Note: the PDK is modified. The flow below ran on IHP SG13G2 with a modified .lib file, in which the cells' delays, pin capacitances and power were randomly rescaled. The results are therefore not those of the original IHP SG13G2. The other PDK files (.lef, .gds, wire RC) are unchanged.

==> src/rtl/bus_arb.sv <==
// Two-port round-robin bus arbiter with fixed-latency transaction sequencing.
// Port 0 (fetch) is read-only; port 1 (LSU) may read or write. All outputs are registered.
module bus_arb #(
  parameter int unsigned BUS_WIDTH = 32,
  parameter int unsigned AD_LEN    = 32,
  parameter int unsigned LAT       = 2
) (
  input  logic                 clk_i,
  input  logic                 reset_i,
  input  logic                 req0_i,
  input  logic [AD_LEN-1:0]    ad0_i,
  output logic                 gnt0_o,
  output logic                 done0_o,
  input  logic                 req1_i,
  input  logic [AD_LEN-1:0]    ad1_i,
  input  logic                 we1_i,
  input  logic [BUS_WIDTH-1:0] wdata1_i,
  output logic                 gnt1_o,
  output logic                 done1_o,
  output logic [BUS_WIDTH-1:0] rdata_o,
  output logic                 busy_o,
  output logic [AD_LEN-1:0]    bus_ad_o,
  output logic                 bus_we_o,
  output logic [BUS_WIDTH-1:0] bus_wdata_o,
  input  logic [BUS_WIDTH-1:0] bus_data_i
);

  localparam int unsigned CntW = (LAT > 1) ? $clog2(LAT) : 1;
  localparam logic [CntW-1:0] CntInit = CntW'(LAT - 1);

  typedef enum logic [1:0] {StIdle, StWait, StData} state_e;

  state_e               r_state, w_state_nxt;
  logic [CntW-1:0]      r_cnt, w_cnt_nxt;
  logic                 r_owner, w_owner_nxt;
  logic                 r_last, w_last_nxt;
  logic [AD_LEN-1:0]    r_bus_ad, w_bus_ad_nxt;
  logic                 r_bus_we, w_bus_we_nxt;
  logic [BUS_WIDTH-1:0] r_bus_wdata, w_bus_wdata_nxt;
  logic                 r_gnt0, w_gnt0_nxt;
  logic                 r_gnt1, w_gnt1_nxt;
  logic                 r_done0, w_done0_nxt;
  logic                 r_done1, w_done1_nxt;
  logic [BUS_WIDTH-1:0] r_rdata, w_rdata_nxt;
  logic                 r_busy, w_busy_nxt;
  logic                 w_win;

  // Winner: a lone requester wins; on a tie the port that did not win last time wins.
  assign w_win = req1_i & (~req0_i | ~r_last);

  // State register: synchronous reset abandons any transaction in flight.
  always_ff @(posedge clk_i) begin
    if (reset_i) begin
      r_state     <= StIdle;
      r_cnt       <= '0;
      r_owner     <= 1'b0;
      r_last      <= 1'b1;
      r_bus_ad    <= '0;
      r_bus_we    <= 1'b0;
      r_bus_wdata <= '0;
      r_gnt0      <= 1'b0;
      r_gnt1      <= 1'b0;
      r_done0     <= 1'b0;
      r_done1     <= 1'b0;
      r_rdata     <= '0;
      r_busy      <= 1'b0;
    end else begin
      r_state     <= w_state_nxt;
      r_cnt       <= w_cnt_nxt;
      r_owner     <= w_owner_nxt;
      r_last      <= w_last_nxt;
      r_bus_ad    <= w_bus_ad_nxt;
      r_bus_we    <= w_bus_we_nxt;
      r_bus_wdata <= w_bus_wdata_nxt;
      r_gnt0      <= w_gnt0_nxt;
      r_gnt1      <= w_gnt1_nxt;
      r_done0     <= w_done0_nxt;
      r_done1     <= w_done1_nxt;
      r_rdata     <= w_rdata_nxt;
      r_busy      <= w_busy_nxt;
    end
  end

  // Next-state logic: arbitrate in idle, count down latency, complete in data.
  always_comb begin
    w_state_nxt     = r_state;
    w_cnt_nxt       = r_cnt;
    w_owner_nxt     = r_owner;
    w_last_nxt      = r_last;
    w_bus_ad_nxt    = r_bus_ad;
    w_bus_we_nxt    = r_bus_we;
    w_bus_wdata_nxt = r_bus_wdata;
    w_rdata_nxt     = r_rdata;
    w_busy_nxt      = r_busy;
    w_gnt0_nxt      = 1'b0;
    w_gnt1_nxt      = 1'b0;
    w_done0_nxt     = 1'b0;
    w_done1_nxt     = 1'b0;
    unique case (r_state)
      StIdle: begin
        if (req0_i || req1_i) begin
          w_owner_nxt     = w_win;
          w_last_nxt      = w_win;
          w_bus_ad_nxt    = w_win ? ad1_i : ad0_i;
          w_bus_we_nxt    = w_win & we1_i;
          w_bus_wdata_nxt = w_win ? wdata1_i : '0;
          w_gnt0_nxt      = ~w_win;
          w_gnt1_nxt      = w_win;
          w_busy_nxt      = 1'b1;
          w_cnt_nxt       = CntInit;
          w_state_nxt     = StWait;
        end
      end
      StWait: begin
        if (r_cnt == '0) begin
          w_state_nxt = StData;
        end else begin
          w_cnt_nxt = r_cnt - CntW'(1);
        end
      end
      StData: begin
        // Writes leave the last read data visible.
        if (!r_bus_we) begin
          w_rdata_nxt = bus_data_i;
        end
        w_done0_nxt  = ~r_owner;
        w_done1_nxt  = r_owner;
        w_bus_we_nxt = 1'b0;
        w_busy_nxt   = 1'b0;
        w_state_nxt  = StIdle;
      end
      default: w_state_nxt = StIdle;
    endcase
  end

  assign gnt0_o      = r_gnt0;
  assign gnt1_o      = r_gnt1;
  assign done0_o     = r_done0;
  assign done1_o     = r_done1;
  assign rdata_o     = r_rdata;
  assign busy_o      = r_busy;
  assign bus_ad_o    = r_bus_ad;
  assign bus_we_o    = r_bus_we;
  assign bus_wdata_o = r_bus_wdata;

endmodule

==> config.mk <==
export PLATFORM = ihp-sg13g2
export DESIGN_NAME = bus_arb
export DESIGN_NICKNAME = d
export VERILOG_FILES = /design/src/rtl/bus_arb.sv
export SDC_FILE = /design/constraint.sdc
export NUM_CORES = 1
export LEC_CHECK = 0
export ABC_AREA = 1
export BUFFER_PORTS_ARGS = -buffer_cell sg13g2_buf_4
export CORE_MARGIN = 20
export CORE_UTILIZATION = 50
export DETAILED_ROUTE_END_ITERATION = 10
export GPL_TIMING_DRIVEN = 0
export LIB_FILES = /design/modified/sg13g2_stdcell_typ_1p20V_25C.lib
export PLACE_DENSITY = 0.81
export SYNTH_ARGS = -nofsm -noshare
export SYNTH_HDL_FRONTEND = slang
export SYNTH_SLANG_ARGS = --single-unit
==> constraint.sdc <==
create_clock -name clk_i -period 1.68 [get_ports clk_i]
set_input_delay 0.168 -clock clk_i [delete_from_list [all_inputs] [get_ports clk_i]]
set_output_delay 0.168 -clock clk_i [all_outputs]
set_load 0.03 [all_outputs]
==> ihp-sg13g2_excerpts/config.mk <==
# Some lines of ihp-sg13g2/config.mk
# A value set with ?= is a default, which the design's own settings replace.
export DONT_USE_CELLS += \
sg13g2_lgcp_1 \
sg13g2_sighold \
sg13g2_slgcp_1 \
sg13g2_dfrbp_2
export IO_PLACER_V ?= Metal2
export IO_PLACER_H ?= Metal3
export MIN_ROUTING_LAYER    ?= Metal2
export MAX_ROUTING_LAYER    ?= Metal5
==> ihp-sg13g2_excerpts/tech.lef <==
# Some lines of ihp-sg13g2/lef/sg13g2_tech.lef
LAYER Metal1
  TYPE ROUTING ;
  DIRECTION HORIZONTAL ;
  PITCH 0.42 ;
  WIDTH 0.16 ;
END Metal1
LAYER Metal2
  TYPE ROUTING ;
  DIRECTION VERTICAL ;
  PITCH 0.48 ;
  WIDTH 0.20 ;
END Metal2
LAYER Metal3
  TYPE ROUTING ;
  DIRECTION HORIZONTAL ;
  PITCH 0.42 ;
  WIDTH 0.20 ;
END Metal3
LAYER Metal4
  TYPE ROUTING ;
  DIRECTION VERTICAL ;
  PITCH 0.48 ;
  WIDTH 0.20 ;
END Metal4
LAYER Metal5
  TYPE ROUTING ;
  DIRECTION HORIZONTAL ;
  PITCH 0.42 ;
  WIDTH 0.20 ;
END Metal5
# Some lines of ihp-sg13g2/lef/sg13g2_stdcell.lef
SITE CoreSite
  CLASS CORE ;
  SIZE 0.48 BY 3.78 ;
END CoreSite
==> ihp-sg13g2_excerpts/setRC.tcl <==
# Some lines of ihp-sg13g2/setRC.tcl
# Resistance in kohm and capacitance in pF, per um of wire. Final timing uses extracted values instead.
set_layer_rc -layer Metal2 -resistance 2.53519E-03 -capacitance 1.69121E-04
set_layer_rc -layer Metal3 -resistance 1.54329E-03 -capacitance 1.82832E-04
set_layer_rc -layer Metal4 -resistance 6.31424E-04 -capacitance 1.66454E-04
set_layer_rc -layer Metal5 -resistance 6.84051E-04 -capacitance 8.57431E-05
set_wire_rc -signal -resistance 2.07259E-03 -capacitance 1.73072E-04
set_wire_rc -clock -resistance 2.48603E-03 -capacitance 1.44812E-04
==> ihp-sg13g2_excerpts/modified/cells.lib <==
/* Modified .lib (not the original IHP SG13G2 values) */
/* An excerpt, not the whole library; the values are the modified ones that the flow read. Cells:
   for some kinds of gate, the type with the most instances after synthesis. Some cells of the worst
   setup path after synthesis are included. Delay tables are given for some arcs of that path, cut
   to the rows and columns near its slews and loads. Of an arc's conditions, only those that set its
   delay on the path are kept. The other tables are samples, cut to their first index points.
   Everything else is left out. */
/* /design/modified/sg13g2_stdcell_typ_1p20V_25C.lib (modified) */
library (sg13g2_stdcell_typ_1p20V_25C) {
  delay_model : table_lookup;
  capacitive_load_unit (1,pf);
  leakage_power_unit : "1pW";
  time_unit : "1ns";
  voltage_unit : "1V";
  nom_voltage : 1.2;
  power_lut_template (POWER_7x7ds1) {
    variable_1 : input_transition_time;
    variable_2 : total_output_net_capacitance;
  }
  lu_table_template (TIMING_DELAY_7x7ds1) {
    variable_1 : input_net_transition;
    variable_2 : total_output_net_capacitance;
  }
  power_lut_template (passive_POWER_7x1ds1) {
    variable_1 : input_transition_time;
  }
  cell (sg13g2_a21oi_1) {
    area : 9.072;
    cell_leakage_power : 62.9624;
    pin (Y) {
      direction : "output";
      function : "!((A1*A2)+B1)";
      max_capacitance : 0.3;
    }
    pin (A1) {
      direction : "input";
      capacitance : 0.00343587;
    }
    pin (A2) {
      direction : "input";
      capacitance : 0.00347642;
    }
    pin (B1) {
      direction : "input";
      capacitance : 0.00328125;
    }
  }
  cell (sg13g2_a21oi_2) {
    area : 14.5152;
    pin (Y) {
      direction : "output";
      function : "!((A1*A2)+B1)";
      max_capacitance : 0.6;
      timing () {
        related_pin : "B1";
        timing_sense : negative_unate;
        timing_type : combinational;
        when : "(A1 * !A2)";
        cell_rise (TIMING_DELAY_7x7ds1) {
          index_1 ("0.0186, 0.0966, 0.174");
          index_2 ("0.001, 0.0468");
          values ( \
            "0.0317574, 0.139986", \
            "0.0521829, 0.167823", \
            "0.0641234, 0.194605" \
          );
        }
      }
    }
    pin (A1) {
      direction : "input";
      capacitance : 0.00662687;
    }
    pin (A2) {
      direction : "input";
      capacitance : 0.00693152;
    }
    pin (B1) {
      direction : "input";
      capacitance : 0.00642973;
    }
  }
  cell (sg13g2_buf_8) {
    area : 23.5872;
    cell_leakage_power : 374.053;
    pin (X) {
      direction : "output";
      function : "A";
      max_capacitance : 2.4;
      timing () {
        related_pin : "A";
        timing_sense : positive_unate;
        timing_type : combinational;
        cell_rise (TIMING_DELAY_7x7ds1) {
          index_1 ("0.0186, 0.0966, 0.174");
          index_2 ("0.001, 0.1872");
          values ( \
            "0.0536356, 0.123563", \
            "0.0899314, 0.160987", \
            "0.113545, 0.186486" \
          );
        }
      }
      internal_power () {
        related_pin : "A";
        rise_power (POWER_7x7ds1) {
          index_1 ("0.0186, 0.0966, 0.174");
          index_2 ("0.001, 0.1872");
          values ( \
            "0.061264, 0.0682707", \
            "0.0600571, 0.0649055", \
            "0.0608113, 0.0638907" \
          );
        }
      }
    }
    pin (A) {
      direction : "input";
      capacitance : 0.00762354;
    }
  }
  cell (sg13g2_dfrbpq_1) {
    area : 48.9888;
    cell_leakage_power : 326.73;
    pin (Q) {
      direction : "output";
      function : "IQ";
      max_capacitance : 0.3;
      timing () {
        related_pin : "CLK";
        timing_sense : non_unate;
        timing_type : rising_edge;
        cell_fall (TIMING_DELAY_7x7ds1) {
          index_1 ("0.0186, 0.0966, 0.174");
          index_2 ("0.001, 0.0234");
          values ( \
            "0.140399, 0.190297", \
            "0.174624, 0.224636", \
            "0.197631, 0.247617" \
          );
        }
      }
    }
    pin (CLK) {
      direction : "input";
      capacitance : 0.00337901;
      internal_power () {
        rise_power (passive_POWER_7x1ds1) {
          index_1 ("0.0186, 0.0966");
          values ( \
            "0.0114887, 0.0110869" \
          );
        }
      }
    }
    pin (D) {
      direction : "input";
      capacitance : 0.00173194;
    }
    pin (RESET_B) {
      direction : "input";
      capacitance : 0.00620573;
    }
    ff (IQ,IQN) {
      clear : "RESET_B'";
      clocked_on : "CLK";
      next_state : "D";
    }
  }
  cell (sg13g2_inv_1) {
    area : 5.4432;
    cell_leakage_power : 45.3623;
    pin (Y) {
      direction : "output";
      function : "!(A)";
      max_capacitance : 0.3;
      timing () {
        related_pin : "A";
        timing_sense : negative_unate;
        timing_type : combinational;
        cell_rise (TIMING_DELAY_7x7ds1) {
          index_1 ("0.0186, 0.0966, 0.174");
          index_2 ("0.001, 0.0234, 0.039");
          values ( \
            "0.0285849, 0.118007, 0.17811", \
            "0.0553684, 0.177057, 0.239555", \
            "0.0687484, 0.223832, 0.293619" \
          );
        }
      }
    }
    pin (A) {
      direction : "input";
      capacitance : 0.00260938;
    }
  }
  cell (sg13g2_nand2_2) {
    area : 10.8864;
    cell_leakage_power : 97.9629;
    pin (Y) {
      direction : "output";
      function : "!(A*B)";
      max_capacitance : 0.6;
      timing () {
        related_pin : "A";
        timing_sense : negative_unate;
        timing_type : combinational;
        cell_rise (TIMING_DELAY_7x7ds1) {
          index_1 ("0.0186, 0.0966, 0.174");
          index_2 ("0.001, 0.0468, 0.078");
          values ( \
            "0.0226937, 0.0962293, 0.144373", \
            "0.0432588, 0.143581, 0.193395", \
            "0.0531954, 0.180889, 0.2366" \
          );
        }
      }
    }
    pin (A) {
      direction : "input";
      capacitance : 0.00525612;
    }
    pin (B) {
      direction : "input";
      capacitance : 0.00537034;
    }
  }
  cell (sg13g2_nor2_2) {
    area : 10.8864;
    pin (Y) {
      direction : "output";
      function : "!(A+B)";
      max_capacitance : 0.3;
      timing () {
        related_pin : "B";
        timing_sense : negative_unate;
        timing_type : combinational;
        cell_fall (TIMING_DELAY_7x7ds1) {
          index_1 ("0.0186, 0.0966, 0.174");
          index_2 ("0.001, 0.0234, 0.039");
          values ( \
            "0.016596, 0.0399927, 0.0546461", \
            "0.032452, 0.0731218, 0.0919296", \
            "0.0408087, 0.0948058, 0.118863" \
          );
        }
      }
    }
    pin (A) {
      direction : "input";
      capacitance : 0.00528102;
    }
    pin (B) {
      direction : "input";
      capacitance : 0.00509993;
    }
  }
  cell (sg13g2_nor2b_1) {
    area : 9.072;
    cell_leakage_power : 54.7084;
    pin (Y) {
      direction : "output";
      function : "!(A+!B_N)";
      max_capacitance : 0.3;
      internal_power () {
        related_pin : "B_N";
        rise_power (POWER_7x7ds1) {
          index_1 ("0.0186, 0.0966, 0.174");
          index_2 ("0.001, 0.0234");
          values ( \
            "0.00667974, 0.0069358", \
            "0.00652721, 0.00685497", \
            "0.00647615, 0.0067772" \
          );
        }
      }
    }
    pin (A) {
      direction : "input";
      capacitance : 0.00266037;
    }
    pin (B_N) {
      direction : "input";
      capacitance : 0.002062;
    }
  }
  cell (sg13g2_tiehi) {
    area : 7.2576;
    cell_leakage_power : 49.3562;
    pin (L_HI) {
      direction : "output";
      function : "1";
    }
  }
}
# results with the modified .lib
# Use of the excerpt's cells after synthesis

Instances and area:

| library cell                  | count | area of all instances (um^2) |
|---|---|---|
| nor2b_1                       | 152   | 1378.9 |
| dfrbpq_1                      | 107   | 5241.8 |
| a21oi_1                       | 39    | 353.8 |
| inv_1                         | 39    | 212.3 |
| nor2_2                        | 33    | 359.3 |
| a21oi_2                       | 30    | 435.5 |
| buf_8                         | 17    | 401.0 |
| nand2_2                       | 4     | 43.5 |
| tiehi                         | 1     | 7.3 |
| types not in the excerpt (12) | 188   | 1850.7 |
| total                         | 610   | 10284.0 |

# Worst setup path after synthesis, arc by arc

No wires, ideal clock.

Path kind: reg2reg
Clock arrival at the launching flip-flop: 0.0000 ns

Arc by arc:

| library cell | timing arc | transitions  | slew at the input (ns) | fanout | load (pF) | cell delay (ns) | arrival at the output (ns) |
|---|---|---|---|---|---|---|---|
| dfrbpq_1     | CLK to Q   | rise to fall | 0.0000                 | 3      | 0.0182    | 0.1705          | 0.1705 |
| nor2_2       | B to Y     | fall to rise | 0.0580                 | 3      | 0.0116    | 0.0646          | 0.2352 |
| nor2b_2      | B_N to Y   | rise to rise | 0.0598                 | 1      | 0.0078    | 0.0997          | 0.3348 |
| buf_8        | A to X     | rise to rise | 0.0431                 | 3      | 0.0309    | 0.0763          | 0.4112 |
| buf_16       | A to X     | rise to rise | 0.0287                 | 10     | 0.0807    | 0.0736          | 0.4848 |
| buf_16       | A to X     | rise to rise | 0.0329                 | 10     | 0.0530    | 0.0703          | 0.5550 |
| nor2b_2      | A to Y     | rise to fall | 0.0266                 | 1      | 0.0063    | 0.0242          | 0.5792 |
| a21oi_2      | B1 to Y    | fall to rise | 0.0248                 | 1      | 0.0052    | 0.0434          | 0.6226 |
| nor2_2       | B to Y     | rise to fall | 0.0384                 | 1      | 0.0017    | 0.0215          | 0.6442 |

Arrival time: 0.6442 ns
Data required time: 1.5708 ns
Slack: 0.9266 ns

# results with the modified .lib
==> results.txt <==
----------------------------------------------------
[STA]
  Slew Viols, Final ... 0
  Clock period minus final worst setup slack ... 1.469 ns
  Number of max-fanout violations in the final report ... 1
  Post-Route Hold Slack ... 0.04864 ns
  Worst slew margin relative to its limit ... 86.21%
  Final hold violations ... 0
  Slew at the pin closest to its max-slew limit ... between 0.3 and 0.4 ns
  Unrepaired setup endpoints after global routing ... no
  Number of setup violations in the final report ... 0
  Peak Freq ... ~680 MHz
  Share of the clock period used by the worst path after layout ... about 87%
  Final-layout setup total negative slack ... 0 ns
  Setup skew after layout ... roughly 0.018 ns

[CTS]
  Quantity of gates resized following cts ... 0
  CTS buffer count ... 17
  CTS clk-pin slew, worst paths ... around 0.030 ns
  Buffer count from post-CTS setup fixing ... 0
  Num Clock Sinks ... between 100 and 150
  H-tree Lvls ... 4
  Number of buffers on the longest clock path ... 2
  Clk Tree Root Cell ... sg13g2_buf_8
  Hold buffers post-CTS ... 0
  Clock tree from TritonCTS ... built
  Clk Latency, worst-skew pair ... 0.28 ns

[Synth]
  Commonest register cell after synthesis ... sg13g2_dfrbpq_1
  Area of the mapped netlist ... around 0.010 mm²
  Most frequent cells after synthesis ... sg13g2_nor2b_1 (152), sg13g2_dfrbpq_1 (107), sg13g2_nor2_1 (72)
  Sequential fraction of the synthesis area ... between 50% and 60%
  Flip-flop and latch count after synthesis ... 107
  Post-synthesis cell type with the largest combined area ... sg13g2_dfrbpq_1
  Number of standard cells after synthesis ... 610
  Area share of the leading cell type in the synthesized netlist ... roughly half
  Yosys warnings ... 1
  Number of distinct library cells after synthesis ... 21
  Average size of a mapped cell ... 16.86 µm²
  Most instantiated library cell after synthesis ... sg13g2_nor2b_1
  Main area contributors after synthesis ... sg13g2_dfrbpq_1 (51%), sg13g2_nor2b_1 (13%), sg13g2_nor3_1 (6.0%)

[Floorplan]
  Tap Cells ... 0
  Placeable Area ... 0.02001 mm²
  Die W ... between 150 and 200 µm
  DIE HEIGHT ... about 180 µm
  Number of placement rows ... 37
  Count of pins on the block boundary ... 235
  Die area ... about 0.034 mm²
  Effective utilization at floorplan ... roughly half

[Run status]
  Failing checks ... max-fanout violations
  Result of the run ... complete, but fails checks

[Routing]
  Detailed-router iteration count before antenna repair ... 4
  Routed Wire Length ... about 26 mm
  DRC marker count from the first detailed-route iteration ... approximately 220
  Routed length on Metal2 ... around 15 mm
  Routed wire length per instance ... between 20 and 30 µm
  Final ANT Viol Nets ... 0
  Sum of Metal4 wire segment lengths after detailed routing ... around 590 µm
  Post-detailed-route via-to-cell ratio ... 4.928
  Vias ... 4992
  Post-route DRC violation count ... 0
  Length of routed Metal3 wiring ... 10.38 mm

[Power]
  Leakage dissipation ... around 280 nW
  Peak supply drop ... 8.840 mV
  Power per cell area ... approximately 580 mW/mm²

[Critical path]
  Data required, critical path ... approximately 1.8 ns
  Crit-path slowest cell ... sg13g2_buf_1
  Critical path capture point type ... flop
  Arrival time of data at the critical path endpoint ... between 1.5 and 2 ns
  Critical path buffers and inverters ... 5
  Type of the worst setup path ... reg -> reg
  Delay of the slowest critical-path stage ... 0.28 ns
  Reg2reg setup slack ... 0.21 ns
  Top Family by Delay on Critical Path ... buffers and inverters
  Series of cell instances along the critical path ... nor2_2 -> nor2b_2 -> buf_8 -> buf_16 -> buf_1 -> buf_16 -> buf_1 -> a21oi_2 -> nor2_2
  Biggest fanout along the worst timing path ... 8
  Startpoint class of the critical path ... flop

[Global route]
  First-pass GRT wire length ... ~39 mm
  Number of antenna violations at the first check in global routing ... 0
  Vias in the first global route ... about 5400
  Pin count of the biggest net entering global routing ... 17
  Remaining global-route overflow ... 0
  Total track usage ... around a tenth

[Finish]
  Final Non-Filler Cells ... 1013
  Final net count ... between 1000 and 1500
  Final std cell area, no fill ... roughly 0.016 mm²
  FILL cells ... approximately 900
  Area Growth Syn to Fin ... 51.32%
  Share of post-route cells with drive strength above 1 ... around 37%
  Diodes inserted ... 0

[Placement]
  IO buf count ... ~230
  Routability congestion estimate from global placement ... around 0.58
  Cell area after placement ... 0.01474 mm²
  Post-Place Cells ... ~990
  Detailed placer's ending HPWL ... around 22 mm

[Flow run]
  Number of max-cap violations ... 0

[Min path]
  Kind of path behind the tightest hold check ... in -> reg

----------------------------------------------------
-- worst register-to-register path, delay by kind of cell, from the launching register on --
family | cells | stage delay [ns]
buffers and inverters | 5 | 0.83
and+or+nand+nor | 3 | 0.24
DFF | 1 | 0.19
AOI/OAI and AO/OA | 1 | 0.10
-- placed cells by master, fill, tap and decap left out --
master           netlist  routed
sg13g2_nand2_1         4       4
sg13g2_tiehi           1     107
sg13g2_inv_8           1       1
sg13g2_inv_4           1       1
sg13g2_nor2b_2        11      11
sg13g2_buf_8          17      18
sg13g2_buf_1           8      50
sg13g2_nor2b_1       152     152
sg13g2_buf_16          5      21
sg13g2_nor4_1          1       1
sg13g2_a21oi_2        30      30
sg13g2_nand2_2         4       4
sg13g2_buf_2           6       6
sg13g2_inv_1          39      39
sg13g2_nor3_1         68      68
sg13g2_buf_4           9     247
sg13g2_nor2_1         72      72
sg13g2_nor3_2          2       2
sg13g2_nor2_2         33      33
sg13g2_a21oi_1        39      39
sg13g2_dfrbpq_1      107     107
-- cell families after synthesis --
group                  Yosys count  share of synthesized area (%)
buffers and inverters           86                          10.82
other                            1                        0.07057
AND/OR/NAND/NOR                347                          30.47
flip-flops                     107                          50.97
AO/OA/AOI/OAI                   69                          7.675
-- through the flow --
stage / total power, mW / utilization [%] / setup WS [ns]
detailed placement: 5.758 / 73.68 / 0.2071
finish: 9.041 / 77.79 / 0.2110
global route: 9.280 / 77.79 / 0.1199
global placement: 5.666 / 72.16 / 0.7815
floorplan: 4.954 / - / 0.9266
CTS: 9.093 / 77.79 / 0.2009
-- final timing paths --
path | from | to | cells past startpoint
max | r_state[1] | bus_wdata_o[15] | 9
min | bus_data_i[30] | rdata_o[30] | 3
max reg2reg | r_state[1] | bus_wdata_o[15] | 9
min reg2reg | r_owner | done0_o | 1
-- metal layers --
| layer | vias up | GRT usage [%] | share of wire (%) |
|---|---|---|---|
| Metal2 | 2226 | 27.78 | 57 |
| Metal4 | 0 | 0.5244 | 2.3 |
| Metal3 | 60 | 14.95 | 40 |
| Metal5 | - | 0 | 0 |
| Metal1 | 2706 | - | - |
-- area by class of cell --
type	count	area (µm²)	share of cell area [%]
Buffer	45	870.9	5.596
Tie cell	107	776.6	4.990
Inverter	41	241.3	1.551
Clock buffer	22	821.9	5.282
Timing Repair Buffer	275	3687	23.69
Multi-Input combinational cell	416	3923	25.21
Sequential cell	107	5242	33.68
-- power breakdown --
group,internal (mW),switching (mW),total (mW)
sequential,3.85,0.0678,3.92
combinational,1.15,0.662,1.81
clock,2.54,0.778,3.32
-- flip-flops by register name, indices dropped and copies added (netlist names) --
signal       cells
busy_o           1
r_last           1
bus_ad_o        32
bus_wdata_o     32
gnt1_o           1
r_owner          1
done1_o          1
bus_we_o         1
rdata_o         32
r_state          2
done0_o          1
r_cnt            1
gnt0_o           1
No activity file was read; power rests on OpenSTA's default activity.
